**config.mk**
```make
export PLATFORM = ihp-sg13g2
export DESIGN_NAME = axis_trans_pipe
export DESIGN_NICKNAME = d
export VERILOG_FILES = /design/src/rtl/axis_trans_pipe.sv
export SDC_FILE = /design/constraint.sdc
export NUM_CORES = 1
export LEC_CHECK = 0
export BUFFER_PORTS_ARGS = -buffer_cell sg13g2_buf_2
export CAP_MARGIN = 30
export CORE_MARGIN = 17
export CORE_UTILIZATION = 35
export DETAILED_ROUTE_END_ITERATION = 7
export PLACE_DENSITY_LB_ADDON = 0.05
export SLEW_MARGIN = 10
export SYNTH_ARGS = -nofsm -noshare
export SYNTH_HDL_FRONTEND = slang
export SYNTH_SLANG_ARGS = --single-unit
```
**constraint.sdc**
```tcl
create_clock -name clk -period 3.47 [get_ports clk]
set_input_delay 0.1735 -clock clk [delete_from_list [all_inputs] [get_ports clk]]
set_output_delay 0.1735 -clock clk [all_outputs]
set_load 0.01 [all_outputs]
```
**src/rtl/axis_trans_pipe.sv**
```systemverilog
// Two-stage axis fold: pass / negate / abs / reflect about PIVOT,
// with saturation to W bits and a sticking saturation counter.
module axis_trans_pipe #(
    parameter int                    M     = 4,
    parameter int                    N     = 8,
    parameter logic signed [M+N-1:0] PIVOT = '0,
    parameter int                    CNT_W = 16
) (
    input  logic             clk,
    input  logic             rst_n,
    input  logic             in_valid,
    output logic             in_ready,
    input  logic [M+N-1:0]   in_data,
    input  logic [1:0]       in_mode,
    output logic             out_valid,
    input  logic             out_ready,
    output logic [M+N-1:0]   out_data,
    output logic             out_sign,
    output logic             out_sat,
    output logic [CNT_W-1:0] sat_cnt,
    input  logic             cnt_clr
);
    localparam int W = M + N;
    localparam logic signed [W:0] MAXV = {2'b00, {(W-1){1'b1}}};
    localparam logic signed [W:0] MINV = {2'b11, {(W-1){1'b0}}};

    logic             r_s1_valid;
    logic signed [W:0] r_d;
    logic [1:0]       r_mode;
    logic             r_neg;
    logic             r_out_valid;
    logic [W-1:0]     r_out_data;
    logic             r_out_sign;
    logic             r_out_sat;
    logic [CNT_W-1:0] r_cnt;

    logic             w_s2_en;
    logic             w_s1_en;
    logic signed [W:0] w_x;
    logic signed [W:0] w_p;
    logic signed [W:0] w_d;
    logic signed [W:0] w_r;
    logic             w_fold;
    logic             w_hi;
    logic             w_lo;
    logic [W-1:0]     w_res;
    logic             w_inc;

    assign w_s2_en  = !r_out_valid || out_ready;
    assign w_s1_en  = !r_s1_valid || w_s2_en;
    assign in_ready = w_s1_en && rst_n;

    // One extra bit keeps -MIN and x-PIVOT exact before clamping.
    assign w_x = {in_data[W-1], in_data};
    assign w_p = {PIVOT[W-1], PIVOT};

    always_comb begin
        w_d = w_x;
        case (in_mode)
            2'd1:    w_d = -w_x;
            2'd3:    w_d = w_x - w_p;
            default: w_d = w_x;
        endcase
    end

    always_ff @(posedge clk or negedge rst_n) begin
        if (!rst_n) begin
            r_s1_valid <= 1'b0;
            r_d        <= '0;
            r_mode     <= 2'd0;
            r_neg      <= 1'b0;
        end else if (w_s1_en) begin
            r_s1_valid <= in_valid;
            if (in_valid) begin
                r_d    <= w_d;
                r_mode <= in_mode;
                r_neg  <= w_d[W];
            end
        end
    end

    assign w_fold = r_mode[1] && r_neg;
    assign w_r    = w_fold ? -r_d : r_d;
    assign w_hi   = w_r > MAXV;
    assign w_lo   = w_r < MINV;

    always_comb begin
        w_res = w_r[W-1:0];
        if (w_hi)
            w_res = MAXV[W-1:0];
        else if (w_lo)
            w_res = MINV[W-1:0];
    end

    always_ff @(posedge clk or negedge rst_n) begin
        if (!rst_n) begin
            r_out_valid <= 1'b0;
            r_out_data  <= '0;
            r_out_sign  <= 1'b0;
            r_out_sat   <= 1'b0;
        end else if (w_s2_en) begin
            r_out_valid <= r_s1_valid;
            if (r_s1_valid) begin
                r_out_data <= w_res;
                r_out_sign <= w_fold;
                r_out_sat  <= w_hi || w_lo;
            end
        end
    end

    assign w_inc = r_out_valid && out_ready && r_out_sat;

    // Clear beats a coincident increment; the count saturates at all-ones.
    always_ff @(posedge clk or negedge rst_n) begin
        if (!rst_n)
            r_cnt <= '0;
        else if (cnt_clr)
            r_cnt <= '0;
        else if (w_inc && (r_cnt != {CNT_W{1'b1}}))
            r_cnt <= r_cnt + CNT_W'(1);
    end

    assign out_valid = r_out_valid;
    assign out_data  = r_out_data;
    assign out_sign  = r_out_sign;
    assign out_sat   = r_out_sat;
    assign sat_cnt   = r_cnt;
endmodule

```
**ihp-sg13g2_excerpts/config.mk**
```make
# Excerpt of ihp-sg13g2/config.mk
# A value set with ?= is a default, which the design's own settings replace.
export DONT_USE_CELLS += \
sg13g2_lgcp_1 \
sg13g2_sighold \
sg13g2_slgcp_1 \
sg13g2_dfrbp_2
export IO_PLACER_V ?= Metal2
export IO_PLACER_H ?= Metal3
export MIN_ROUTING_LAYER    ?= Metal2
export MAX_ROUTING_LAYER    ?= Metal5
```
**ihp-sg13g2_excerpts/tech.lef**
```lef
# Excerpt of ihp-sg13g2/lef/sg13g2_tech.lef
LAYER Metal2
  TYPE ROUTING ;
  DIRECTION VERTICAL ;
  PITCH 0.48 ;
  WIDTH 0.20 ;
END Metal2
LAYER Metal3
  TYPE ROUTING ;
  DIRECTION HORIZONTAL ;
  PITCH 0.42 ;
  WIDTH 0.20 ;
END Metal3
LAYER Metal4
  TYPE ROUTING ;
  DIRECTION VERTICAL ;
  PITCH 0.48 ;
  WIDTH 0.20 ;
END Metal4
LAYER Metal5
  TYPE ROUTING ;
  DIRECTION HORIZONTAL ;
  PITCH 0.42 ;
  WIDTH 0.20 ;
END Metal5
# Excerpt of ihp-sg13g2/lef/sg13g2_stdcell.lef
SITE CoreSite
  CLASS CORE ;
  SIZE 0.48 BY 3.78 ;
END CoreSite
```
**ihp-sg13g2_excerpts/setRC.tcl**
```tcl
# Excerpt of ihp-sg13g2/setRC.tcl
# Resistance in kohm and capacitance in pF, per um of wire. Final timing uses extracted values instead.
set_layer_rc -layer Metal2 -resistance 2.53519E-03 -capacitance 1.69121E-04
set_layer_rc -layer Metal3 -resistance 1.54329E-03 -capacitance 1.82832E-04
set_layer_rc -layer Metal4 -resistance 6.31424E-04 -capacitance 1.66454E-04
set_layer_rc -layer Metal5 -resistance 6.84051E-04 -capacitance 8.57431E-05
set_wire_rc -signal -resistance 2.07259E-03 -capacitance 1.73072E-04
set_wire_rc -clock -resistance 2.48603E-03 -capacitance 1.44812E-04
```
**ihp-sg13g2_excerpts/cells.lib**
```liberty
/* An excerpt, not the whole library; the values are those that the flow read. Cells: for some kinds
   of gate, the type with the most total area after synthesis of the first run. It also covers part
   of the worst setup path after synthesis of the first run. Delay tables are given for some arcs of
   that path. Of an arc's conditions, only those that set its delay on the path are kept. Other
   cells, attributes and tables are omitted. */
/* ihp-sg13g2/lib/sg13g2_stdcell_typ_1p20V_25C.lib */
library (sg13g2_stdcell_typ_1p20V_25C) {
  delay_model : table_lookup;
  capacitive_load_unit (1,pf);
  leakage_power_unit : "1pW";
  time_unit : "1ns";
  voltage_unit : "1V";
  input_threshold_pct_fall : 50;
  input_threshold_pct_rise : 50;
  nom_temperature : 25;
  nom_voltage : 1.2;
  output_threshold_pct_fall : 50;
  output_threshold_pct_rise : 50;
  slew_lower_threshold_pct_fall : 20;
  slew_lower_threshold_pct_rise : 20;
  slew_upper_threshold_pct_fall : 80;
  slew_upper_threshold_pct_rise : 80;
  operating_conditions (sg13g2_stdcell_typ_1p20V_25C) {
    process : 1;
    temperature : 25;
    voltage : 1.2;
  }
  lu_table_template (TIMING_DELAY_7x7ds1) {
    variable_1 : input_net_transition;
    variable_2 : total_output_net_capacitance;
  }
  cell (sg13g2_buf_4) {
    area : 14.5152;
    pin (X) {
      direction : "output";
      function : "A";
      timing () {
        related_pin : "A";
        timing_sense : positive_unate;
        timing_type : combinational;
        cell_rise (TIMING_DELAY_7x7ds1) {
          index_1 ("0.0186, 0.0966, 0.174, 0.3294, 0.6408, 1.263, 2.5074");
          index_2 ("0.001, 0.0936, 0.156, 0.2592, 0.432, 0.72, 1.2");
          values ( \
            "0.0708627, 0.146472, 0.190494, 0.262318, 0.382614, 0.582578, 0.915767", \
            "0.112562, 0.189354, 0.233147, 0.305124, 0.425221, 0.625319, 0.958699", \
            "0.142069, 0.221334, 0.264958, 0.336668, 0.456993, 0.657009, 0.989728", \
            "0.186016, 0.270647, 0.313167, 0.384914, 0.504516, 0.704125, 1.03711", \
            "0.250398, 0.343617, 0.387176, 0.458528, 0.576566, 0.774763, 1.10751", \
            "0.343592, 0.452729, 0.497676, 0.567669, 0.685707, 0.882699, 1.21466", \
            "0.476174, 0.609273, 0.659483, 0.731131, 0.84833, 1.04444, 1.3752" \
          );
        }
      }
    }
    pin (A) {
      direction : "input";
      capacitance : 0.00370215;
      rise_capacitance : 0.0038592;
      fall_capacitance : 0.00354511;
    }
  }
  cell (sg13g2_dfrbpq_1) {
    area : 48.9888;
    cell_leakage_power : 510.516;
    pin (Q) {
      direction : "output";
      function : "IQ";
    }
    pin (CLK) {
      direction : "input";
      capacitance : 0.00276968;
      rise_capacitance : 0.00296935;
      fall_capacitance : 0.00253673;
    }
    pin (D) {
      direction : "input";
      capacitance : 0.00141962;
      rise_capacitance : 0.00140953;
      fall_capacitance : 0.00142972;
    }
    pin (RESET_B) {
      direction : "input";
      capacitance : 0.00508666;
      rise_capacitance : 0.00509659;
      fall_capacitance : 0.00507838;
    }
    ff (IQ,IQN) {
      clear : "RESET_B'";
      clocked_on : "CLK";
      next_state : "D";
    }
  }
  cell (sg13g2_mux2_2) {
    area : 19.9584;
    pin (X) {
      direction : "output";
      function : "(!S*A0)+(S*A1)";
      timing () {
        related_pin : "S";
        timing_sense : negative_unate;
        timing_type : combinational;
        when : "(A0 * !A1)";
        cell_fall (TIMING_DELAY_7x7ds1) {
          index_1 ("0.0186, 0.0966, 0.174, 0.3294, 0.6408, 1.263, 2.5074");
          index_2 ("0.001, 0.0468, 0.078, 0.1296, 0.216, 0.36, 0.6");
          values ( \
            "0.15996, 0.238554, 0.27659, 0.335951, 0.43254, 0.592519, 0.858846", \
            "0.193317, 0.272163, 0.310003, 0.369416, 0.466192, 0.626262, 0.892759", \
            "0.214624, 0.293276, 0.331283, 0.390525, 0.48729, 0.647503, 0.913652", \
            "0.245266, 0.323874, 0.36169, 0.42102, 0.517797, 0.677954, 0.944068", \
            "0.28999, 0.36845, 0.406695, 0.465923, 0.56268, 0.722743, 0.98889", \
            "0.352524, 0.431608, 0.469421, 0.528779, 0.62552, 0.785975, 1.05203", \
            "0.437078, 0.517357, 0.555379, 0.61486, 0.71183, 0.872073, 1.13843" \
          );
        }
      }
    }
    pin (A0) {
      direction : "input";
      capacitance : 0.00277208;
      rise_capacitance : 0.00281155;
      fall_capacitance : 0.0027326;
    }
    pin (A1) {
      direction : "input";
      capacitance : 0.00287527;
      rise_capacitance : 0.00291488;
      fall_capacitance : 0.00283566;
    }
    pin (S) {
      direction : "input";
      capacitance : 0.00504218;
      rise_capacitance : 0.0050886;
      fall_capacitance : 0.00499575;
    }
  }
  cell (sg13g2_nand2_1) {
    area : 7.2576;
    cell_leakage_power : 81.2456;
    pin (Y) {
      direction : "output";
      function : "!(A*B)";
    }
    pin (A) {
      direction : "input";
      capacitance : 0.00288593;
      rise_capacitance : 0.00292764;
      fall_capacitance : 0.00284422;
    }
    pin (B) {
      direction : "input";
      capacitance : 0.00297812;
      rise_capacitance : 0.00309603;
      fall_capacitance : 0.0028602;
    }
  }
  cell (sg13g2_o21ai_1) {
    area : 9.072;
    cell_leakage_power : 126.64;
    pin (Y) {
      direction : "output";
      function : "!((A1+A2)*B1)";
    }
    pin (A1) {
      direction : "input";
      capacitance : 0.00337155;
      rise_capacitance : 0.00346418;
      fall_capacitance : 0.00327892;
    }
    pin (A2) {
      direction : "input";
      capacitance : 0.0033406;
      rise_capacitance : 0.00352754;
      fall_capacitance : 0.00315366;
    }
    pin (B1) {
      direction : "input";
      capacitance : 0.00320963;
      rise_capacitance : 0.00329962;
      fall_capacitance : 0.00311964;
    }
  }
  cell (sg13g2_or4_1) {
    area : 14.5152;
    pin (X) {
      direction : "output";
      function : "(A+B+C+D)";
      timing () {
        related_pin : "A";
        timing_sense : positive_unate;
        timing_type : combinational;
        cell_fall (TIMING_DELAY_7x7ds1) {
          index_1 ("0.0186, 0.0966, 0.174, 0.3294, 0.6408, 1.263, 2.5074");
          index_2 ("0.001, 0.0234, 0.039, 0.0648, 0.108, 0.18, 0.3");
          values ( \
            "0.186325, 0.273292, 0.314355, 0.376627, 0.47518, 0.635858, 0.90263", \
            "0.21251, 0.299456, 0.341238, 0.403, 0.501472, 0.662333, 0.928837", \
            "0.231399, 0.318971, 0.360401, 0.422785, 0.520952, 0.681753, 0.948369", \
            "0.259576, 0.349301, 0.391453, 0.454151, 0.552887, 0.713769, 0.980452", \
            "0.297874, 0.392412, 0.436033, 0.500334, 0.599201, 0.760749, 1.0277", \
            "0.342544, 0.448359, 0.494647, 0.560988, 0.661532, 0.823234, 1.09098", \
            "0.390952, 0.517973, 0.570618, 0.642783, 0.748923, 0.912335, 1.18113" \
          );
        }
      }
    }
    pin (A) {
      direction : "input";
      capacitance : 0.00258785;
      rise_capacitance : 0.00260102;
      fall_capacitance : 0.00257468;
    }
    pin (B) {
      direction : "input";
      capacitance : 0.00249715;
      rise_capacitance : 0.00253225;
      fall_capacitance : 0.00246206;
    }
    pin (C) {
      direction : "input";
      capacitance : 0.00246439;
      rise_capacitance : 0.00251537;
      fall_capacitance : 0.00241342;
    }
    pin (D) {
      direction : "input";
      capacitance : 0.00238229;
      rise_capacitance : 0.00248657;
      fall_capacitance : 0.00227801;
    }
  }
}
```
=== Yosys cells after proc, flatten, opt, wreduce, memory -nomap -nowiden ===
Cells that the tools add are included.

* Word-level logic and storage cells: 35
* Input bits: 19
* Output and inout bits: 32
* Bits in registers: 48

* Order comparisons: 2
* Reduce and logical (&&, ||, !) cells: 13
* Equality and inequality tests: 2
* Add/subtract/negate cells: 3
* Muxes and demuxes: 6

{| class="wikitable"
|+ Operator list
! kind !! number
|-
| 16-bit 2-to-1 mux || 2
|-
| 13-bit 2-to-1 mux || 2
|-
| 12-bit 2-to-1 mux || 2
|-
| 16-bit by 1-bit adder with 16-bit output, second input constant || 1
|-
| 16-bit inequality test, second input constant || 1
|-
| 13-bit by 12-bit greater-than comparator with 1-bit output, second input constant || 1
|-
| 13-bit by 12-bit < comparator with 1-bit output, second input constant || 1
|-
| 12-bit negator with 13-bit output || 1
|-
| 13-bit negator || 1
|-
| 1-bit logical AND || 5
|-
| 2-bit AND reduction || 2
|-
| 1-bit logical OR || 3
|-
| 2-bit by 1-bit == test with 1-bit output, second input constant || 1
|-
| 1-bit zero test || 2
|-
| 2-bit nonzero test || 1
|}

=== Longest topological paths before layout ===
Gate-level depths: netlist of the first run.

* Word-level depth: 5
* Gate-level depth with buffers: 7
* Depth with buffers taken out: 5

=== Least setup slack after synthesis of the first run ===
Ideal clock, no wire load.

* Path type: flip-flop to flip-flop
* Start: register r_d[0]
* End: register r_out_data[10] (netlist: out_data[10])
* Buffers on the path: 2
* Stages on the path, launching flop included: 8
* Period minus slack after synthesis: 1.325 ns
* Data arrival time: 1.199 ns
* Setup slack: 2.145 ns
* Setup time: 0.126 ns
* Required time: 3.344 ns
* Cells stage by stage: dfrbpq_1 or4_1 buf_4 nor4_2 mux2_2 o21ai_1 buf_4 nand3_1

* Word-level cells in the longest chain between the ends: 5
* Elaborated cells between the ends (all ways): 6
* Those cells by class: 1 x add/sub; 2 x order compare; 3 x mux

{| class="wikitable"
|+ RTL lines
! what !! line !! source
|-
| from (decl) || 28 || <nowiki>logic signed [W:0] r_d;</nowiki>
|-
| from (signal assigned) || 75 || <nowiki>r_d <= w_d;</nowiki>
|-
| 13-bit negator || 83 || <nowiki>assign w_r = w_fold ? -r_d : r_d;</nowiki>
|-
| 13-bit 2-to-1 mux (*) || 83 ||
|-
| 13-bit by 12-bit < comparator with 1-bit output || 85 || <nowiki>assign w_lo = w_r < MINV;</nowiki>
|-
| 12-bit 2-to-1 mux || 91 || <nowiki>else if (w_lo)</nowiki>
|-
| 12-bit 2-to-1 mux (*) || 89 || <nowiki>if (w_hi)</nowiki>
|-
| to (signal assigned) || 104 || <nowiki>r_out_data <= w_res;</nowiki>
|-
| to (decl) || 32 || <nowiki>logic [W-1:0] r_out_data;</nowiki>
|}

Mark *: on every way between the ends. The rest lies on a longest branch, timed or not.
A chain may end at the register's enable or synchronous reset.

=== Worst setup path in the final report of the first run ===
Same ends and word-level chain as after synthesis.

=== Cells and area after synthesis of the first run, for the excerpt's cell types ===
{| class="wikitable"
|+ Cells by type
! cell !! number !! area (µm²)
|-
| dfrbpq_1 || 46 || 2,253.5
|-
| o21ai_1 || 33 || 299.4
|-
| nand2_1 || 33 || 239.5
|-
| buf_4 || 4 || 58.1
|-
| or4_1 || 4 || 58.1
|-
| mux2_2 || 2 || 39.9
|-
| types not in the excerpt (28) || 171 || 1,752.4
|-
| total || 293 || 4,700.8
|}

=== Slew, load and delay along the worst setup path after synthesis of the first run ===
Ideal clock, no wire load.

* Path type: flip-flop to flip-flop
* Clock arrival at the launching flip-flop: 0.0000 ns

{| class="wikitable"
|+ Arcs
! cell !! arc !! transitions !! input transition (ns) !! fanout !! load capacitance (pF) !! arc delay (ns) !! arrival at the output (ns)
|-
| dfrbpq_1 || CLK -> Q || rise -> fall || 0.0000 || 7 || 0.0205 || 0.1930 || 0.1930
|-
| or4_1 || A -> X || fall -> fall || 0.0704 || 1 || 0.0036 || 0.2136 || 0.4066
|-
| buf_4 || A -> X || fall -> fall || 0.0439 || 8 || 0.0254 || 0.0916 || 0.4982
|-
| nor4_2 || B -> Y || fall -> rise || 0.0349 || 5 || 0.0165 || 0.2050 || 0.7031
|-
| mux2_2 || S -> X || rise -> fall || 0.2008 || 2 || 0.0064 || 0.2292 || 0.9324
|-
| o21ai_1 || A2 -> Y || fall -> rise || 0.0418 || 1 || 0.0039 || 0.0876 || 1.0200
|-
| buf_4 || A -> X || rise -> rise || 0.0778 || 9 || 0.0267 || 0.1238 || 1.1438
|-
| nand3_1 || A -> Y || rise -> fall || 0.0455 || 1 || 0.0014 || 0.0554 || 1.1992
|}

* Data arrival time: 1.1992 ns
* Required time: 3.3443 ns
* Setup slack: 2.1451 ns

==> results of run 1 <==
layout make-up:
cell class              instances  area share
flip-flops and latches         46      0.4252
multi-input cells             221      0.4214
repair buffers                 71      0.1143
clock buffers                   9     0.02465
inverters                      12     0.01232
clock inverters                 2    0.002054
worst reg2reg max path, stage by stage (launching register included):
cell and delay, ns:
dfrbpq_1 0.23, or4_1 0.33, nor4_2 0.29, mux2_2 0.25
o21ai_1 0.11, buf_1 0.17, nand3_1 0.09
power groups by stage:
stage               Clock (uW)  Combinational [uW]  Sequential [uW]
floorplan                    0                 130              869
global placement             0                 222              872
detailed placement           0                 222              873
CTS                        225                 222              864
global route               245                 246              872
finish                     214                 218              861
placed cells by master, fill, tap and decap left out:
cell type,n
nand2_2,1
nor2b_1,6
a21o_1,4
xnor2_1,10
inv_1,14
a221oi_1,4
and3_1,3
nand4_1,3
mux2_1,5
or4_2,2
nor4_1,7
or4_1,4
dfrbpq_1,46
nand3b_1,4
nand2b_1,7
nand2_1,33
o21ai_1,33
buf_2,50
a21oi_1,13
or2_2,1
or3_2,1
nor4_2,1
a22oi_1,7
xor2_1,9
buf_1,21
nand3_1,12
nor3_1,14
nor2_1,24
and2_1,6
or2_1,2
mux2_2,2
buf_4,9
or3_1,3
worst max path at each step:
| stage | from | end | cells past startpoint | slack [ns] |
|---|---|---|---|---|
| after floorplan | r_d[0] | out_data[10] | 7 | 2.15 |
| final | r_d[0] | out_data[10] | 6 | 1.88 |
| after global placement | r_d[0] | out_data[9] | 6 | 1.92 |
| after global routing | r_d[0] | out_data[7] | 6 | 1.73 |
| after CTS | r_d[0] | out_data[10] | 6 | 1.87 |
| after detailed placement | r_d[0] | out_data[10] | 6 | 1.88 |
kinds of logic after synthesis:
group,Yosys count,share of synthesized area
flip-flops,46,0.4794
multiplexers,7,0.02779
buffers and inverters,26,0.04554
AO/OA/AOI/OAI,61,0.1281
AND/OR/NAND/NOR,134,0.2605
XOR/XNOR,19,0.05867
sequential cells by signal (all words and copies together), names as in the netlist:
| register | cells |
|---|---|
| out_data | 12 |
| r_s1_valid | 1 |
| r_mode | 1 |
| out_sign | 1 |
| sat_cnt | 16 |
| out_sat | 1 |
| out_valid | 1 |
| r_d | 13 |
metrics by stage:
step | total power, uW | area, um^2 | utilization | cells
after floorplan | 998.8 | 4701 | - | 293
after CTS | 1312 | 5300 | 0.4057 | 361
after global routing | 1363 | 5300 | 0.4057 | 361
final | 1294 | 5300 | 0.4057 | 361
after global placement | 1094 | 5158 | 0.3949 | 350
after detailed placement | 1095 | 5158 | 0.3949 | 350
per-layer routing:
metal / global-route usage / vias to the layer above
Metal1: - / 1198
Metal2: 0.1383 / 974
Metal3: 0.08207 / 20
Metal4: 0 / 0
Metal5: 0 / -
==> impl_results.md, run 1 <==
- Max_cap viols: 0
- Metal2 wire length: 4685 um
- Hpwl dp: 6816 um
- Sequential element share of the synthesized area: 0.4794
- Netlist cell types: 34
- Initial DRT Pass Iterations: 4
- Synth Net Count: 312
- Area leader, netlist: dfrbpq_1
- Synth area leaders: dfrbpq_1, o21ai_1, nand2_1
- Final Critical Period: 1.591 ns
- CTS buffer count: 9
- Via count: 2192
- TAP cells: 0
- Site Rows: 30
- Yosys top cell area share: 0.4794
- Outcome: completed
- Critical path's largest stage delay: 0.33 ns
- Setup TNS: 0 ns
- Crit path DAT: 1.70 ns
- Postcts setup bufs: 0
- Initial cell density of the core: 0.3599
- RSZ-0062 raised after global routing: no
- HP Start: in_valid
- Gr ovfl total: 0
- Number of fill cells in the layout: 843
- Total GRT Usage: 0.05353
- Worst Hold Path EP: r_s1_valid
- Area growth syn-to-layout: 12.74%
- Hold_ws: 0.09963 ns
- Worst setup SP type: flop
- Slowest library cell on the worst path: or4_1
- Post-route ant nets: 0
- Gp weighted congestion: 0.4997
- Ports: 51
- Power Internal: 1015 uW
- Die height: 149.9 um
- Kind of critical path: reg -> reg
- Die Footprint: 22470 um^2
- Initial antenna violation count: 0
- Crit path max-delay family: simple AND/OR/NAND/NOR gates
- Reg2Reg Setup Slack: 1.88 ns
- Leakage power: 0.5016 uW
- HP Class: in -> reg
- Post-CTS Hold Buffers: 0
- Final setup viols: 0
- Sequential Power Share: 0.666
- Ys flop type: dfrbpq_1
- Switching part of the total: 0.2152
- CP Buf/Inv Count: 1
- Crit path cell chain: or4_1 -> nor4_2 -> mux2_2 -> o21ai_1 -> buf_1 -> nand3_1
- Mean Syn Cell Area: 16.04 um^2
- Final Max Tran Viols: 0
- Max layer used: Metal4
- Most numerous cell in the Yosys netlist: dfrbpq_1
- Largest net degree at the start of global routing: 9
- Fmax: 628.7 MHz
- Core Region: 13060 um^2
- Hold Crit Depth: 2
- PwrDens: 244.2 nW/um^2
- Proportion of power drawn by combinational gates: 0.169
- Maximum vdd drop: 2.450 mV
- Footprint of the multi-input gates: 2234 um^2
- DRC viols: 0
- Clock Latency Late Sink: 0.23 ns
- Worst path required time: 3.57 ns
- Worst Tran Pin Value: 0.5533 ns
- Metal4 wire length: 120 um
- Share of cells above drive strength 1: 0.1856
- Cells after Synth: 293
- Place WS: 1.878 ns
- Synthesized cell area: 4701 um^2
- Synth warn: 1
- Metal3 wire len: 3775 um
- Clock Sinks: 46
- First-pass GRT wire length: 13600 um
- Chip width: 149.9 um
- Max-fanout violation count: 0
- Critical R2R Launch: r_d[0]
- Post-CTS Resized: 0
- N_diodes: 0
- # nets final: 380
- Clock power frac: 0.166
- Port-buffer cells: 50
- Relative max-transition margin: 0.7793
- Register area: 2253 um^2
- Setup Skew: 0.004095 ns
- Root buf cell: buf_4
- DR vias/cell: 6.072
- Routed WL: 8582 um
- Number of cells on the worst reg-to-reg path: 6
- Vias in the first global route: 2143
- Top cells by count, synth: dfrbpq_1, nand2_1, o21ai_1
- Final Hold Viols: 0
- Sw Pwr: 278.4 uW
- Worst Slack Setup Final: 1.879 ns
- DR WL/cell: 23.77 um
- CP endpoint kind: flop
- Period utilisation layout: 0.4584
- Clock slew seen by the registers of the worst setup and hold paths: 0.05 ns
- FF-to-FF End: out_data[10]
- CTS tree: done
- Worst Path Max Fanout: 8
- Seq cells post-synth: 46
- H-tree depth: 3
- DR iter-0 viols: 104
- Bufs on Longest Clock Path: 2
(Power assumes the default switching activity.)
==> run 2: changes to the inputs <==
clock period = 1.5 ns   (was 3.47 ns; I/O delays follow)
==> impl_results.md, run 2 (synthesis results as in run 1) <==
- First-pass GRT wire length: 14310 um
- Area growth syn-to-layout: 14.47%
- RSZ-0062 raised after global routing: no
- Largest net degree at the start of global routing: 9
- Clock slew seen by the registers of the worst setup and hold paths: 0.05 ns
- Via count: 2277
- Hold Crit Depth: 2
- Post-CTS Resized: 0
- Vias in the first global route: 2311
- Site Rows: 30
- Worst path required time: 1.62 ns
- CTS buffer count: 9
- Chip width: 149.9 um
- Maximum vdd drop: 11.28 mV
- Share of cells above drive strength 1: 0.1897
- Critical path's largest stage delay: 0.33 ns
- Period utilisation layout: 0.9266
- CTS tree: done
- Initial antenna violation count: 0
- Total GRT Usage: 0.05623
- TAP cells: 0
- Gr ovfl total: 0
- Outcome: completed
- Gp weighted congestion: 0.5016
- Post-route ant nets: 0
- Final Hold Viols: 0
- Ports: 51
- Fmax: 719.5 MHz
- Final Max Tran Viols: 0
- Routed WL: 8855 um
- Die Footprint: 22470 um^2
- DR iter-0 viols: 150
- Leakage power: 0.5005 uW
- Kind of critical path: reg -> reg
- Initial DRT Pass Iterations: 4
- Most frequent cells in the layout: buf_2, dfrbpq_1, nand2_1, o21ai_1
- N_diodes: 0
- Fin cells: 369
- Crit path cell chain: or4_1 -> nor4_2 -> mux2_2 -> o21ai_1 -> buf_1 -> nand3_1
- Setup TNS: 0 ns
- Worst Path Max Fanout: 8
- Port-buffer cells: 50
- Clock Latency Late Sink: 0.24 ns
- Bufs on Longest Clock Path: 2
- Slowest library cell on the worst path: or4_1
- Number of cells on the worst reg-to-reg path: 6
- Setup Skew: 0.002563 ns
- Relative max-transition margin: 0.7909
- Max-fanout violation count: 0
- Die height: 149.9 um
- Final setup viols: 0
- Initial cell density of the core: 0.3599
- Crit path DAT: 1.51 ns
- DRC viols: 0
- Worst setup SP type: flop
- FF-to-FF End: out_data[10]
- Final Critical Period: 1.390 ns
- # nets final: 388
- CP Buf/Inv Count: 1
- Worst Tran Pin Value: 0.5242 ns
- Max reg flops: 16
- Critical R2R Launch: r_d[0]
- Reg2Reg Setup Slack: 0.11 ns
- Most common cell after layout, fill and taps aside: buf_2
- HP Start: in_mode[1]
- DR WL/cell: 24.00 um
- Core Region: 13060 um^2
- Worst Hold Path EP: r_mode[1]
- Placed Cells: 356
- Clock Sinks: 46
- Crit path max-delay family: simple AND/OR/NAND/NOR gates
- H-tree depth: 3
- Root buf cell: buf_4
- Max_cap viols: 0
- Postcts setup bufs: 0
- DR vias/cell: 6.171
- HP Class: in -> reg
- PwrDens: 558.1 nW/um^2
- Hpwl dp: 6978 um
- Tot Pwr: 3003 uW
- CP endpoint kind: flop
[run 2: cell count changes in the layout (fill, tap and decap cells not counted)]
cell / delta
buf_1: +3
buf_2: +3
dlygate4sd3_1: +2
[run 2: what timing repair did]
| action | CTS | global route |
|---|---|---|
| endpoints found under the setup margin | 0 | 1 |
| hold endpoints to repair | 4 | 0 |
| hold buffers | 2 | 0 |
[run 2: worst max-delay path by stage]
stage | startpoint | slack [ns] | to | cells past startpoint
6_report | r_d[0] | 0.11 | out_data[10] | 6
5_1_grt | r_d[0] | 0.001 | out_data[9] | 5
4_1_cts | r_d[0] | 0.11 | out_data[9] | 6
3_5_place_dp | r_d[0] | 0.12 | out_data[2] | 6
3_3_place_gp | r_d[0] | 0.14 | out_data[9] | 6
2_1_floorplan | r_d[0] | 0.18 | out_data[10] | 7
[run 2: area by class of cell]
cell class	count	area, um^2
sequential	46	2253
clock inverter	2	10.89
inverter	12	65.32
fill	828	7682
multi-input combinational	221	2234
timing repair buffer	79	687.7
clock buffer	9	130.6
[run 2: where the power goes]
| part | switching (uW) | internal (uW) |
|---|---|---|
| clock network | 269 | 224 |
| registers | 108 | 1890 |
| logic | 273 | 238 |
[run 2: routing by layer]
metal,track usage,wire length [um],share of wire,vias up
Metal1,-,-,-,1217
Metal2,0.1475,4905,0.55,1032
Metal3,0.08446,3843,0.43,28
Metal4,0,105,0.012,0
Metal5,0,0,0,-
[run 2: through the flow]
stage	setup WS, ns	cell area (um^2)	hold slack, ns	util
after floorplan	0.1751	4701	0.1718	-
after CTS	0.1125	5382	0.03636	0.4119
after global routing	0.001400	5382	0.03909	0.4119
after global placement	0.1390	5207	0.2429	0.3986
after detailed placement	0.1178	5207	0.2442	0.3986
final	0.1101	5382	0.04525	0.4119
==> run 3: changes to the inputs <==
ABC_AREA = 1   (was default)
GPL_TIMING_DRIVEN = 0   (was default)
==> impl_results.md, run 3 <==
- Hpwl dp: 7228 um
- Slowest library cell on the worst path: dfrbpq_2
- Via count: 2570
- Hold Crit Depth: 3
- Fin area: 6267 um^2
- Most common cell after layout, fill and taps aside: nor2_1
- Bufs on Longest Clock Path: 2
- Kind of critical path: reg -> reg
- Clock Sinks: 46
- Seq cells post-synth: 46
- Netlist cell types: 21
- Core Region: 13060 um^2
- RSZ-0062 raised after global routing: yes
- WP depth: 15
- Initial DRT Pass Iterations: 4
- Synth Net Count: 359
- Footprint of the multi-input gates: 2317 um^2
- Area leader, netlist: dfrbpq_1
- Most numerous cell in the Yosys netlist: nor2_1
- Number of fill cells in the layout: 811
- Gp weighted congestion: 0.4723
- DR vias/cell: 5.377
- Tot Pwr: 3299 uW
- Relative max-transition margin: 0.8740
- TAP cells: 0
- HP Class: in -> reg
- Site Rows: 30
- Max_cap viols: 0
- Die height: 149.5 um
- CTS buffer count: 9
- Initial antenna violation count: 0
- Die Footprint: 22350 um^2
- Gr ovfl total: 0
- # nets final: 492
- Clock Latency Late Sink: 0.24 ns
- Worst Path Max Fanout: 8
- Post-route ant nets: 0
- CP most frequent cell: nand2_2
- Worst path required time: 1.62 ns
- HP Start: in_valid
- Area after DPL: 5280 um^2
- Ports: 51
- Most frequent cells in the layout: nor2_1, buf_1, buf_2
- First-pass GRT wire length: 17030 um
- Max reg flops: 16
- Maximum vdd drop: 5.209 mV
- Yosys top cell area share: 0.4825
- Crit path DAT: 1.78 ns
- Vias in the first global route: 2680
- Crit path max-delay family: simple AND/OR/NAND/NOR gates
- CTS tree: done
- Worst Slack Setup Final: -0.1547 ns
- Synthesized cell area: 4670 um^2
- DR WL/cell: 21.86 um
- Port-buffer cells: 49
- Max-fanout violation count: 0
- Clock slew seen by the registers of the worst setup and hold paths: 0.05 ns
- Final Critical Period: 1.655 ns
- Worst Tran Pin Value: 0.3160 ns
- Register area: 2264 um^2
- DR iter-0 viols: 102
- Synth area leaders: dfrbpq_1, nor2_1, nand2_1
- H-tree depth: 3
- Share of cells above drive strength 1: 0.2845
- CP Buf/Inv Count: 4
- Worst setup SP type: flop
- Critical path launch point: sat_cnt[0]
- Fmax: 604.3 MHz
- Failing checks: setup timing
- Critical R2R Launch: sat_cnt[0]
- Routed WL: 10450 um
- Critical path's largest stage delay: 0.20 ns
- Final setup viols: 27
- Final Hold Viols: 0
- N_diodes: 0
- Leakage power: 0.4518 uW
- Ys flop type: dfrbpq_1
- Synth warn: 1
- Outcome: finished, violations left
- Initial cell density of the core: 0.3575
- Area growth syn-to-layout: 34.19%
- Top cells by count, synth: nor2_1, nand2_1, dfrbpq_1
- Hold_ws: 0.01286 ns
- DRC viols: 0
- Total GRT Usage: 0.06746
- Crit path cell chain: nand2_2 -> nor3_2 -> nand4_1 -> buf_2 -> nor3_2 -> nand4_1 -> buf_2 -> nor3_2 -> nand3_1 -> nand2_2 -> nand2_2 -> buf_8 -> buf_16 -> nand2_2 -> nand2_2
- Chip width: 149.5 um
- Sequential element share of the synthesized area: 0.4825
- CP endpoint kind: flop
- Number of cells on the worst reg-to-reg path: 15
- Cells after Synth: 340
- Mean Syn Cell Area: 13.74 um^2
- Setup Skew: 0.006272 ns
- Period utilisation layout: 1.103
- Largest net degree at the start of global routing: 9
- Root buf cell: buf_4
- PwrDens: 526.4 nW/um^2
- Final Max Tran Viols: 0
==> run 3: changes by cell type after synthesis, sizes merged, moves of 7 or more <==
cell,before,now
inv,12,37
mux2,7,0
nor2,24,92
a21oi,13,20
o21ai,33,4
nor4,8,1
nand2,34,58
==> run 3: through the flow <==
step,std cells,worst slack (ns),util,TNS (ns)
CTS,483,-0.1675,0.4674,-4.097
detailed placement,407,-0.6499,0.4042,-12.44
global placement,389,-0.4830,0.3942,-9.804
global route,478,-0.3311,0.4797,-7.628
finish,478,-0.1547,0.4797,-3.441
floorplan,340,-0.08647,-,-0.9308
==> run 3: cell families after synthesis <==
logic type / synth area share
xor gates and xnor gates: 0.06527
DFF: 0.4825
and+or+nand+nor: 0.3396
buffers and inverters: 0.06138
AOI/OAI and AO/OA: 0.05127
==> run 3: tightest hold or removal path: cells and delay by family <==
family / cells / cell delay (ns)
AND/OR/NAND/NOR: 1 / 0.05
buffers and inverters: 2 / 0.10
==> run 3: repair_timing <==
action                     4_1_cts  5_1_grt
resized for setup               44       31
pin swaps                       25       27
setup buffers                   61        8
setup endpoints to repair       28       29
hold endpoints to repair         1        0
gates cloned                     0        0
hold buffers                     1        0
==> run 3: metal layers <==
metal | track usage | up-vias | routed length (um)
Metal1 | - | 1379 | -
Metal2 | 0.1861 | 1112 | 5936
Metal3 | 0.09253 | 77 | 4101
Metal4 | 0.002260 | 2 | 399
Metal5 | 0 | - | 14
==> run 3: final timing paths <==
kind                               to  slack (ns)
max                        sat_cnt[3]       -0.15
min                        r_s1_valid        0.01
max reg2reg                sat_cnt[3]       -0.15
min reg2reg                 out_valid        0.30
max in group asynchronous     r_d[12]        0.78
min in group asynchronous  sat_cnt[5]        0.17
==> run 3: final cells by class <==
| class | instances | share of cell area |
|---|---|---|
| timing repair buffer | 122 | 0.1885 |
| multi-input combinational | 247 | 0.3697 |
| buffer | 10 | 0.01969 |
| clock buffer | 14 | 0.02664 |
| clock inverter | 2 | 0.001737 |
| sequential | 46 | 0.3613 |
| inverter | 37 | 0.03243 |
==> run 3: power breakdown <==
part / switching (uW) / internal, uW
Combinational: 380 / 384
Sequential: 86.2 / 1890
Clock: 297 / 262
Total: 763 / 2540
